## src/rtl/rv32i_types.sv

```systemverilog
// rv32i_types: shared RV32 pipeline types.
//   instr_pkt          : instruction/result packet travelling issue -> execute -> CDB.
//   m_op_*             : funct3 encodings of the M-extension multiply ops.
//   mul_issue_stats_t  : statistics bundle of the multiply issue controller
//                        (only populated when MUL_ISSUE_STATS_EN is defined).
package rv32i_types;

    localparam logic [2:0] m_op_mul    = 3'b000;
    localparam logic [2:0] m_op_mulh   = 3'b001;
    localparam logic [2:0] m_op_mulhsu = 3'b010;
    localparam logic [2:0] m_op_mulhu  = 3'b011;

    typedef struct packed {
        logic        i_valid;
        logic [3:0]  tag;
        logic [4:0]  rd;
        logic [2:0]  funct3;
        logic [31:0] rs1_data;
        logic [31:0] rs2_data;
        logic [31:0] rd_data;
    } instr_pkt;

    typedef struct packed {
        logic [31:0] issued;
        logic [31:0] credit_stall;
        logic [31:0] cdb_stall;
    } mul_issue_stats_t;

endpackage

```

## src/rtl/mul_rr_arbiter.sv

```systemverilog
// mul_rr_arbiter: round-robin arbiter with internal priority pointer.
//   clk, rst : clock, synchronous active-high reset (ptr -> 0)
//   en       : grants allowed this cycle; when low, gnt=0 and ptr holds
//   req      : NUM_REQ request bits
//   gnt      : one-hot grant (combinational); ptr moves past the winner
module mul_rr_arbiter #(
    parameter int unsigned NUM_REQ = 4
) (
    input  logic               clk,
    input  logic               rst,
    input  logic               en,
    input  logic [NUM_REQ-1:0] req,
    output logic [NUM_REQ-1:0] gnt
);

    localparam int unsigned PW = $clog2(NUM_REQ);

    logic [PW-1:0] ptr;
    logic [PW-1:0] ptr_next;
    logic [PW-1:0] idx;
    logic          found;

    always_comb begin
        gnt      = '0;
        ptr_next = ptr;
        found    = 1'b0;
        idx      = '0;
        for (int unsigned k = 0; k < NUM_REQ; k++) begin
            idx = PW'((32'(ptr) + k) % NUM_REQ);
            if (en && !found && req[idx]) begin
                gnt[idx] = 1'b1;
                found    = 1'b1;
                ptr_next = PW'((32'(idx) + 1) % NUM_REQ);
            end
        end
    end

    always_ff @(posedge clk) begin
        if (rst) ptr <= '0;
        else     ptr <= ptr_next;
    end

endmodule

```

## src/rtl/mul_issue_ctrl.sv

```systemverilog
// mul_issue_ctrl: shares one non-stallable pipelined multiplier among NUM_REQ
// multiply reservation stations and buffers results for CDB writeback.
//   clk, rst   : clock, synchronous active-high reset
//   flush      : kills queued and in-flight multiply ops (ptr kept)
//   req_valid  : requester i holds a ready op;  req_pkt[i] : its packet
//   req_ready  : one-hot grant, op i accepted this cycle
//   ex_pkt     : multiplier input packet (all zeros when no grant)
//   mul_pkt    : multiplier output packet, LAT = NUM_STAGES-1 cycles later
//   cdb_valid/cdb_pkt/cdb_ready : result FIFO head handshake toward CDB
//   busy       : any op in flight or buffered
// Optional build macro MUL_ISSUE_STATS_EN adds stat_issued, stat_credit_stall
// and stat_cdb_stall (32-bit wrapping counters, cleared by rst only).
module mul_issue_ctrl
    import rv32i_types::*;
#(
    parameter int unsigned NUM_REQ    = 4,
    parameter int unsigned NUM_STAGES = 6,
    parameter int unsigned FIFO_DEPTH = 4
) (
    input  logic                     clk,
    input  logic                     rst,
    input  logic                     flush,
    input  logic [NUM_REQ-1:0]       req_valid,
    input  instr_pkt [NUM_REQ-1:0]   req_pkt,
    output logic [NUM_REQ-1:0]       req_ready,
    output instr_pkt                 ex_pkt,
    input  instr_pkt                 mul_pkt,
    output logic                     cdb_valid,
    output instr_pkt                 cdb_pkt,
    input  logic                     cdb_ready,
    output logic                     busy
`ifdef MUL_ISSUE_STATS_EN
    ,
    output logic [31:0]              stat_issued,
    output logic [31:0]              stat_credit_stall,
    output logic [31:0]              stat_cdb_stall
`endif
);

    localparam int unsigned LAT = NUM_STAGES - 1;
    localparam int unsigned AW  = $clog2(FIFO_DEPTH);
    localparam int unsigned CW  = $clog2(FIFO_DEPTH + 1);

    logic [LAT-1:0] shv;
    instr_pkt       fifo_mem [FIFO_DEPTH];
    logic [AW-1:0]  wr_ptr;
    logic [AW-1:0]  rd_ptr;
    logic [CW-1:0]  fifo_count;
    int unsigned    inflight;
    logic           issue_ok;
    logic           grant;
    logic           push;
    logic           pop;

    always_comb begin
        inflight = 0;
        for (int unsigned i = 0; i < LAT; i++) inflight += 32'(shv[i]);
    end

    // Every op in flight or buffered holds one FIFO slot, so a result can
    // always be captured even though the multiplier never stalls.
    assign issue_ok = !rst && !flush && (inflight + 32'(fifo_count) < FIFO_DEPTH);

    mul_rr_arbiter #(.NUM_REQ(NUM_REQ)) u_arb (
        .clk (clk),
        .rst (rst),
        .en  (issue_ok),
        .req (req_valid),
        .gnt (req_ready)
    );

    assign grant = |req_ready;

    always_comb begin
        ex_pkt = '0;
        for (int unsigned i = 0; i < NUM_REQ; i++) begin
            if (req_ready[i]) ex_pkt = req_pkt[i];
        end
        if (grant) ex_pkt.i_valid = 1'b1;
    end

    // Results whose shadow bit was cleared by flush/reset are dropped here.
    assign push      = shv[0] && mul_pkt.i_valid;
    assign cdb_valid = (fifo_count != '0);
    assign cdb_pkt   = fifo_mem[rd_ptr];
    assign pop       = cdb_valid && cdb_ready;
    assign busy      = (|shv) || (fifo_count != '0);

    always_ff @(posedge clk) begin
        if (rst || flush) begin
            shv        <= '0;
            wr_ptr     <= '0;
            rd_ptr     <= '0;
            fifo_count <= '0;
        end else begin
            shv <= {grant, shv[LAT-1:1]};
            if (push) wr_ptr <= wr_ptr + AW'(1);
            if (pop)  rd_ptr <= rd_ptr + AW'(1);
            case ({push, pop})
                2'b10:   fifo_count <= fifo_count + CW'(1);
                2'b01:   fifo_count <= fifo_count - CW'(1);
                default: fifo_count <= fifo_count;
            endcase
        end
    end

    // Storage needs no reset: pointers and count define which entries are live.
    always_ff @(posedge clk) begin
        if (push) fifo_mem[wr_ptr] <= mul_pkt;
    end

`ifdef MUL_ISSUE_STATS_EN
    mul_issue_stats_t stats;

    always_ff @(posedge clk) begin
        if (rst) begin
            stats <= '0;
        end else begin
            if (grant)
                stats.issued <= stats.issued + 32'd1;
            if ((|req_valid) && !issue_ok && !flush)
                stats.credit_stall <= stats.credit_stall + 32'd1;
            if (cdb_valid && !cdb_ready)
                stats.cdb_stall <= stats.cdb_stall + 32'd1;
        end
    end

    assign stat_issued       = stats.issued;
    assign stat_credit_stall = stats.credit_stall;
    assign stat_cdb_stall    = stats.cdb_stall;
`endif

endmodule

```

## config.mk

```make
export PLATFORM = asap7
export DESIGN_NAME = mul_issue_ctrl
export DESIGN_NICKNAME = d
export VERILOG_FILES = /design/src/rtl/rv32i_types.sv /design/src/rtl/mul_rr_arbiter.sv /design/src/rtl/mul_issue_ctrl.sv
export SDC_FILE = /design/constraint.sdc
export NUM_CORES = 1
export LEC_CHECK = 0
export ABC_AREA = 1
export BUFFER_PORTS_ARGS = -buffer_cell BUFx4_ASAP7_75t_R
export CORE_MARGIN = 1
export CORE_UTILIZATION = 40
export CORNER = BC
export CTS_CLUSTER_SIZE = 24
export DETAILED_ROUTE_END_ITERATION = 10
export HOLD_SLACK_MARGIN = 6.0
export MAX_ROUTING_LAYER = M5
export PLACE_DENSITY = 0.75
export SETUP_SLACK_MARGIN = 50.0
export SLEW_MARGIN = 20
export SYNTH_ARGS = -nofsm -noshare
export SYNTH_HDL_FRONTEND = slang
export SYNTH_SLANG_ARGS = --single-unit
```

## constraint.sdc

```tcl
# times in ps, capacitances in fF
create_clock -name clk -period 424 [get_ports clk]
set_input_delay 127.2 -clock clk [delete_from_list [all_inputs] [get_ports clk]]
set_output_delay 127.2 -clock clk [all_outputs]
set_load 2 [all_outputs]
```

==> impl_metrics.csv, run 1 <==
group,metric,value,unit
drt,wl,12.11,mm
clock_tree,clock_tree.root_cell,"BUFx8",
critical_path,path_max_fanout,12,
die,num_rows,116,
sta,max_slew_margin,36.92,%
sta,setup_viol,113,
global_route,grt_max_degree,67,
placement,dpl_cell_area,488.3,sq um
yosys,synth_top_area_cell,"DFFHQNx1",
worst_hold_path,min_path_cells,1,
worst_hold_path,hold_class,"reg -> reg",
drt,vias,32291,
status,status,"finished with violations",
drt,wl_m3,5.634,mm
yosys,synth_area,397.0,sq um
clock_tree,cts_tree,"done",
final_layout,fin_area,518.5,sq um
die,io_pins,777,
placement,dp.cells,4482,
critical_path,crit_type,"reg -> out",
clock_tree,clkTransAtPathRegs,15,ps
yosys,synth_ff_type,"DFFHQNx1",
critical_path,ff2ff_path_depth,8,
placement,dp_slack,-67.83,ps
sta,worst_slack,-127.8,ps
power_and_ir_drop,internal_power,2.666,mW
sta,rsz0062_at_grt,"yes",
power_and_ir_drop,leakage,421.4,nW
drt,drt_drc_violations_left,0,
sta,finalCriticalPeriod,551.8,ps
sta,clock_skew,8.862,ps
sta,tightest_slew,201.8,ps
yosys,synth-async-reset-ratio,0,%
status,violations,"setup timing",
drt,route.m4.wl,1.633,mm
critical_path,cp-startpoint,"shv[3]",
final_layout,layout.cells.non_filler,4594,
worst_hold_path,min_from,"fifo_mem[3][108]",
yosys,synth_cells,3484,
final_layout,area_growth,30.58,%
critical_path,critPathLaunchType,"register",
sta,setup_tns,-13519,ps
global_route,grt_pass1_wl,17.10,mm
yosys,syn_nets,4039,
critical_path,cp-end-kind,"output pin",
clock_tree,clock_path_buffers,3,
clock_tree,hold_buffers,0,
final_layout,drive_gt1_share,36.63,%
drt,postRouteAntennaNets,0,
drt,wl_m2,4.027,mm
die,die_w,33.51,um
power_and_ir_drop,sw_frac_of_total,27.38,%
die,core,984.3,sq um
worst_hold_path,min_to,"fifo_mem[3][108]",
yosys,syn_area_per_cell,0.1140,sq um
sta,drv_slew,0,
sta,max_freq,1812,MHz
final_layout,fin_nets,4848,
critical_path,cp.arrival,425,ps
power_and_ir_drop,p_seq_share,44.1,%
yosys,ys_warn_count,1,
yosys,synth.cells.most_frequent,"NAND2x1, INVx1, DFFHQNx1",
flow_run,drv_cap,0,
clock_tree,cts.sinks,452,
drt,dr.pass1.iters,4,
drt,drt_first_iter_violations,443,
drt,wire_per_inst,2.635,um
global_route,grt_pass1_vias,29528,
power_and_ir_drop,p_comb_share,25.5,%
yosys,synth.most_common_cell,"NAND2x1",
final_layout,diodes,0,
placement,numPortBuffers,772,
die,initial_core_util,40.34,%
power_and_ir_drop,clkPwrFrac,30.3,%
critical_path,worst-r2r-setup-slack,130,ps
clock_tree,cts_inserted_buffers,23,
clock_tree,worstSkewPairLatency,74,ps
power_and_ir_drop,p_total,3.671,mW
global_route,gr-total-overflow,0,
die,dieArea,1123,sq um
critical_path,required,297,ps
yosys,synth_top_cell_area_share,33.20,%
sta,final_hold_viol_count,0,
global_route,grt_usage,15.84,%
placement,gp_congestion,0.7170,
critical_path,r2r_end,"fifo_mem[1][72]",
die,die_h,33.51,um
yosys,ys_ff_latch,452,
power_and_ir_drop,power_density,7082,nW/um^2
yosys,ys_seq_area_share,33.20,%
yosys,synth.distinct_cells,32,
sta,period_share,130.1,%
clock_tree,htree_levels,1,
power_and_ir_drop,power_switching,1.005,mW
drt,via_per_inst,7.029,
yosys,yosys-top-cells-area,"DFFHQNx1, NAND2x1, AOI21x1",
critical_path,r2r-start,"shv[0]",
power_and_ir_drop,ir_drop,0.003800,V
placement,dp_hpwl,8.902,mm
==> worst max-delay path, stage by stage (launching register included) <==
cell and delay, ps:
DFFHQNx1 45, FAx1 41, INVx1 13, FAx1 35
NAND2x1 14, AOI21x1 17, NOR2x2 13, BUFx4f 18
AOI21x1 15, INVx2 12, NAND3x2 19, BUFx6f 23
BUFx12f 18, AOI21x1 12, NOR2x1 13, NAND2x2 6
BUFx4 19
==> through the flow <==
step	hold WS (ps)	util (%)
after floorplan	32.42	-
after global routing	35.32	52.67
after global placement	33.40	49.61
after detailed placement	33.37	49.61
final	33.70	52.67
after CTS	33.59	51.69
==> logic make-up (layout without fill, tap and decap cells) <==
family / Yosys count / in the layout / share of synthesized area (%)
AOI/OAI and AO/OA: 1333 / 1333 / 34.39
xor gates and xnor gates: 5 / 5 / 0.2056
adders and majority gates: 2 / 2 / 0.1028
buffers and inverters: 731 / 1550 / 10.40
DFF: 452 / 452 / 33.20
and+or+nand+nor: 961 / 961 / 21.70
==> routing by layer <==
layer / track usage (%) / up-vias / part of all wire (%)
M1: - / 12699 / -
M2: 24.94 / 16942 / 33
M3: 24.20 / 2121 / 47
M4: 5.872 / 529 / 13
M5: 4.668 / 0 / 6.7
M6: - / 0 / 0
M7: - / - / 0
==> what timing repair did <==
item,CTS,global route
gates cloned,20,22
gates resized for setup,162,141
endpoints found under the setup margin,222,222
pin swaps,95,109
setup buffers,19,16
==> worst max path at each step <==
stage | slack [ps] | end | cells past startpoint
after floorplan | -46 | ex_pkt[100] | 14
after global placement | -68 | ex_pkt[26] | 16
after detailed placement | -68 | ex_pkt[26] | 16
after CTS | -129 | ex_pkt[101] | 16
after global routing | -147 | ex_pkt[101] | 16
final | -128 | ex_pkt[99] | 16
==> sequential cells by signal, summed over array words and instances (netlist names), named ones only <==
| register | count |
|---|---|
| u_arb.ptr | 2 |
| rd_ptr | 2 |
| wr_ptr | 2 |
| fifo_mem | 436 |
| shv | 5 |
| fifo_count | 3 |
==> cell type report <==
cell class	count	area (sq um)
Fill cell	4999	465.9
Multi-Input combinational cell	2301	224.7
Sequential cell	452	131.8
Timing Repair Buffer	1045	123.2
Inverter	467	20.79
Tap cell	291	8.486
Clock buffer	33	8.369
Clock inverter	2	0.7582
Timing Repair inverter	3	0.2916
==> layout by cell type, fill, tap and decap left out, types with 27 or more instances in the layout <==
| cell | count |
|---|---|
| NOR2x1 | 237 |
| AO21x1 | 438 |
| BUFx3 | 89 |
| AOI21x1 | 442 |
| BUFx12f | 56 |
| BUFx4f | 135 |
| BUFx4 | 662 |
| BUFx6f | 92 |
| DFFHQNx1 | 450 |
| NAND2x1 | 666 |
| BUFx16f | 27 |
| INVx1 | 461 |
| OA21x2 | 436 |
==> power by group through the flow <==
stage / Combinational, mW / Clock, mW / Sequential, mW
floorplan: 0.454 / 0 / 1.68
global placement: 0.908 / 0 / 1.68
detailed placement: 0.909 / 0 / 1.68
CTS: 0.931 / 1.12 / 1.62
global route: 0.971 / 1.17 / 1.62
finish: 0.937 / 1.11 / 1.62
(Power assumes the default switching activity.)
==> run 2, diff against run 1 <==
Settings changed: CAP_MARGIN set to 30, TNS_END_PERCENT set to 1.
==> run 2 against run 1 <==
The flow still finishes with violations (setup timing). Highest routed layer unchanged. First-iteration DRC count decreased by 14%. Power is 0.63% lower. Die area unchanged. Sequential power is essentially flat. Worst hold slack worse by 0.070 ps. Non-clock buffer count down 48. Critical path depth is 1 lower. Core utilization fell by 1.4 points. Via count shrank 2.6%. Routed wire length shrank 6.3%. Global-route usage decreased by 0.48 points.
==> impl_metrics.csv, run 2 (synthesis gave the netlist of run 1 again) <==
group,metric,value,unit
power_and_ir_drop,p_seq_share,44.4,%
sta,tightest_slew,242.0,ps
final_layout,largestRegisters,"fifo_mem x436, shv x5, fifo_count x3",
placement,dpl_cell_area,489.3,sq um
drt,drt_first_iter_violations,383,
critical_path,slowest_delay,46,ps
power_and_ir_drop,clkPwrFrac,30.4,%
drt,dr.pass1.iters,4,
critical_path,required,297,ps
sta,worst_slack,-130.1,ps
drt,postRouteAntennaNets,0,
final_layout,layout.cells.non_filler,4544,
final_layout,drive_gt1_share,35.86,%
clock_tree,cts_tree,"done",
status,status,"finished with violations",
drt,vias,31443,
sta,worst_hold_slack,33.63,ps
critical_path,r2r-start,"shv[0]",
drt,wl_m3,5.203,mm
drt,wl_m2,3.821,mm
sta,setup_viol,138,
worst_hold_path,hold_class,"reg -> reg",
placement,gp_congestion,0.7128,
global_route,grt_usage,15.36,%
clock_tree,clkTransAtPathRegs,14,ps
sta,rsz0062_at_grt,"yes",
placement,dp_slack,-71.89,ps
power_and_ir_drop,power_switching,996.9,uW
final_layout,largest_reg_flops,436,
clock_tree,hold_buffers,0,
sta,drv_slew,0,
die,num_rows,116,
die,die_w,33.51,um
power_and_ir_drop,p_comb_share,25.2,%
global_route,grt_pass1_wl,16.60,mm
sta,max_slew_margin,24.37,%
placement,dp_hpwl,9.060,mm
final_layout,fin_area,504.9,sq um
sta,final_hold_viol_count,0,
drt,wire_per_inst,2.496,um
drt,route.m4.wl,1.498,mm
clock_tree,cts.sinks,452,
power_and_ir_drop,sw_frac_of_total,27.32,%
flow_run,drv_cap,0,
power_and_ir_drop,p_total,3.648,mW
sta,period_share,130.7,%
die,io_pins,777,
placement,dp.cells,4496,
critical_path,critPathLaunchType,"register",
global_route,grt_max_degree,68,
final_layout,area_growth,27.17,%
status,violations,"setup timing",
final_layout,fin_nets,4797,
critical_path,cp-startpoint,"shv[3]",
drt,drt_drc_violations_left,0,
critical_path,cp-end-kind,"output pin",
critical_path,slowest_stage,"DFFHQNx1",
sta,setup_tns,-13961,ps
drt,highest_layer,"M5",
power_and_ir_drop,leakage,398.0,nW
final_layout,regMostFlops,"fifo_mem",
final_layout,utilization,51.29,%
sta,max_freq,1805,MHz
global_route,grt_pass1_vias,29503,
critical_path,path_max_fanout,22,
final_layout,diodes,0,
clock_tree,clock_tree.root_cell,"BUFx8",
critical_path,crit_type,"reg -> out",
placement,numPortBuffers,772,
power_and_ir_drop,power_density,7226,nW/um^2
drt,via_per_inst,6.920,
final_layout,layout_commonest_cell,"BUFx4",
critical_path,path_cells,"FAx1 -> INVx1 -> FAx1 -> NAND2x1 -> AOI21x1 -> NOR2x2 -> NAND3x2 -> BUFx6f -> NOR2x2 -> NAND2x2 -> BUFx10 -> AOI21x1 -> NOR2x1 -> NAND2x2 -> BUFx4",
clock_tree,htree_levels,1,
worst_hold_path,min_from,"fifo_mem[3][108]",
power_and_ir_drop,ir_drop,0.005292,V
critical_path,cp.arrival,427,ps
clock_tree,cts_inserted_buffers,23,
power_and_ir_drop,internal_power,2.651,mW
global_route,gr-total-overflow,0,
clock_tree,worstSkewPairLatency,75,ps
drt,wl,11.34,mm
final_layout,mostFrequentLayoutCells,"BUFx4, NAND2x1, INVx1",
die,die_h,33.51,um
die,initial_core_util,40.34,%
sta,clock_skew,9.606,ps
sta,finalCriticalPeriod,554.1,ps
die,dieArea,1123,sq um
clock_tree,clock_path_buffers,3,
die,core,984.3,sq um
final_layout,nFillCells,5152,
[run 2: final timing paths]
check,cells after the start,slack (ps),to
setup reg to reg,8,125,fifo_mem[1][90]
setup / recovery,15,-130,ex_pkt[100]
hold reg to reg,1,34,fifo_mem[3][108]
hold / removal,1,34,fifo_mem[3][108]
[run 2: cell type report]
class | count | area [sq um] | share of cell area, %
Inverter | 467 | 20.63 | 4.086
Multi-Input combinational cell | 2301 | 224.6 | 44.49
Tap cell | 291 | 8.486 | 1.681
Timing Repair Buffer | 997 | 110.4 | 21.87
Clock buffer | 33 | 8.281 | 1.640
Sequential cell | 452 | 131.8 | 26.11
Clock inverter | 3 | 0.6124 | 0.1213
[run 2: power by group through the flow]
stage	clock [mW]	combinational [mW]	sequential [mW]
after floorplan	0	0.451	1.68
after global placement	0	0.905	1.68
after detailed placement	0	0.906	1.68
after CTS	1.12	0.919	1.62
after global routing	1.16	0.956	1.62
final	1.11	0.921	1.62
[run 2: worst max-delay path: cells and delay by family, from the launching register on]
family	cells	cell delay, ps
and+or+nand+nor	7	100
AOI/OAI and AO/OA	2	31
buffers and inverters	4	79
DFF	1	46
adders and majority gates	2	75
[run 2: what timing repair did]
item | 4_1_cts | 5_1_grt
hold endpoints to repair | 0 | 0
setup buffers | 6 | 2
pin swaps | 117 | 47
gates cloned | 3 | 1
resized for setup | 121 | 29
setup endpoints to repair | 222 | 222
[run 2: layer usage]
| layer | track usage, % | vias to the layer above |
|---|---|---|
| M6 | - | 0 |
| M1 | - | 12599 |
| M4 | 5.765 | 526 |
| M7 | - | - |
| M5 | 4.437 | 0 |
| M2 | 24.35 | 16415 |
| M3 | 23.34 | 1903 |
==> run 3, diff against run 2 <==
Settings changed: CORE_UTILIZATION 40 to 25, PLACE_DENSITY 0.75 to unset, PLACE_DENSITY_LB_ADDON set to 0.3.
Clock period 424 ps to 497 ps, I/O delays scaled along.
==> run 3 against run 2 <==
The run still ends with setup timing unresolved. Via count decreased by 0.21%. Critical path depth increased by 1. Register-to-register slack improved by 74 ps. Clock-buffer cell count increased by 6. Global-route usage decreased by 4.7 points. Power decreased by 7.1%. Final cell count increased by 2.1%. Flip-flop and latch count unchanged. Critical endpoint is now ex_pkt[75]. Largest cell class unchanged.
==> impl_metrics.csv, run 3 (synthesis gave the netlist of run 1 again) <==
group,metric,value,unit
status,status,"finished with violations",
status,violations,"setup timing",
sta,setup_viol,113,
flow_run,drv_cap,0,
drt,wl,12.41,mm
clock_tree,cts.sinks,452,
final_layout,diodes,0,
drt,drt_drc_violations_left,0,
die,die_h,41.85,um
sta,drv_slew,0,
critical_path,worst-r2r-setup-slack,199,ps
sta,max_freq,1758,MHz
sta,rsz0062_at_grt,"yes",
final_layout,drive_gt1_share,36.26,%
sta,setup_tns,-7407,ps
global_route,grt_pass1_wl,17.88,mm
final_layout,mostFrequentLayoutCells,"NAND2x1, BUFx4, INVx1",
sta,final_hold_viol_count,0,
placement,gp_congestion,0.6571,
clock_tree,cts_inserted_buffers,26,
die,die_w,41.85,um
worst_hold_path,min_path_cells,1,
sta,tightest_slew,178.1,ps
worst_hold_path,min_from,"fifo_mem[2][108]",
sta,finalCriticalPeriod,568.8,ps
placement,dp_hpwl,9.566,mm
placement,dp_slack,-36.83,ps
final_layout,area_growth,29.88,%
power_and_ir_drop,ir_drop,0.003367,V
drt,drt_first_iter_violations,378,
die,initial_core_util,25.13,%
critical_path,crit_type,"reg -> out",
sta,worst_hold_slack,34.13,ps
sta,clock_skew,6.237,ps
critical_path,path_max_fanout,6,
global_route,gr-total-overflow,0,
clock_tree,cts_tree,"done",
sta,worst_slack,-71.82,ps
critical_path,cp-startpoint,"shv[1]",
final_layout,utilization,32.64,%
power_and_ir_drop,power_density,6574,nW/um^2
final_layout,fin_nets,4807,
global_route,grt_pass1_vias,29193,
critical_path,required,348,ps
die,num_rows,147,
placement,dpl_cell_area,490.5,sq um
clock_tree,hold_buffers,0,
die,core,1580,sq um
final_layout,layout_commonest_cell,"NAND2x1",
final_layout,largestRegisters,"fifo_mem x436, shv x5, fifo_count x3",
global_route,grt_max_degree,91,
clock_tree,worstSkewPairLatency,76,ps
clock_tree,clock_tree.root_cell,"BUFx8",
drt,wire_per_inst,2.674,um
sta,max_slew_margin,44.36,%
final_layout,fin_area,515.7,sq um
power_and_ir_drop,leakage,407.5,nW
drt,via_per_inst,6.763,
die,dieArea,1752,sq um
critical_path,critPathLaunchType,"register",
final_layout,regMostFlops,"fifo_mem",
worst_hold_path,hold_class,"reg -> reg",
critical_path,ff2ff_path_depth,14,
critical_path,r2r_end,"u_arb.ptr[0]",
clock_tree,htree_levels,1,
final_layout,layout.cells.non_filler,4640,
worst_hold_path,min_to,"fifo_mem[2][108]",
drt,vias,31378,
drt,postRouteAntennaNets,0,
critical_path,cp-end-kind,"output pin",
clock_tree,clock_path_buffers,3,
placement,dp.cells,4564,
die,io_pins,777,
placement,numPortBuffers,772,
critical_path,cp.arrival,420,ps
critical_path,r2r-start,"shv[1]",
clock_tree,clkTransAtPathRegs,14,ps
final_layout,largest_reg_flops,436,
sta,period_share,114.4,%
global_route,grt_usage,10.68,%
drt,dr.pass1.iters,4,
power_and_ir_drop,p_total,3.390,mW
-- run 3: changes by cell type in the layout (fill, tap and decap cells not counted), sizes merged --
cell     delta
NOR2        +1
CKINVDC     +2
INV         +4
BUF        +12
-- run 3: where the power goes --
part           switching, mW  leakage [nW]  total (mW)  internal [mW]
combinational          0.377           339       0.800          0.422
sequential           0.00679          56.7        1.38           1.38
clock                  0.529          12.3        1.21          0.677
-- run 3: cell type report --
cell class / instances / area, sq um
fillers: 7569 / 1064
multi-input cells: 2302 / 225.3
flip-flops and latches: 452 / 131.8
repair buffers: 1003 / 114.1
inverters: 467 / 20.65
clock buffers: 39 / 11.49
well taps: 368 / 10.73
clock inverters: 9 / 1.560
-- run 3: worst max-delay path, stage by stage (launching register included) --
cell and delay, ps:
DFFHQNx1 46, FAx1 31, INVx1 13, FAx1 42
NAND2x1 17, AOI21x1 12, NOR2x2 16, NAND3x2 19
BUFx6f 19, NOR3x2 13, NOR2x2 18, BUFx6f 19
BUFx6f 17, AOI21x1 11, NOR2x1 12, NAND2x1 11
BUFx4 19
-- run 3: worst max-delay path by stage --
stage	endpoint	slack, ps	cells after the start
6_report	ex_pkt[75]	-72	16
5_1_grt	ex_pkt[105]	-95	17
4_1_cts	ex_pkt[65]	-90	16
3_5_place_dp	ex_pkt[56]	-37	14
3_3_place_gp	ex_pkt[56]	-36	14
2_1_floorplan	ex_pkt[100]	4	15
-- run 3: timing repair --
item | CTS | global route
pin swaps | 146 | 305
setup buffers | 5 | 13
cloned | 1 | 8
gates resized for setup | 140 | 145
setup endpoints to repair | 213 | 214
-- run 3: per-layer routing --
| layer | vias up | track usage (%) | routed length [um] | share of wire, % |
|---|---|---|---|---|
| M7 | - | - | 0 | 0 |
| M6 | 0 | - | 0 | 0 |
| M5 | 0 | 2.919 | 754 | 6.1 |
| M4 | 421 | 5.025 | 1618 | 13 |
| M3 | 1610 | 14.73 | 5268 | 42 |
| M2 | 16722 | 17.92 | 4765 | 38 |
| M1 | 12625 | - | - | - |
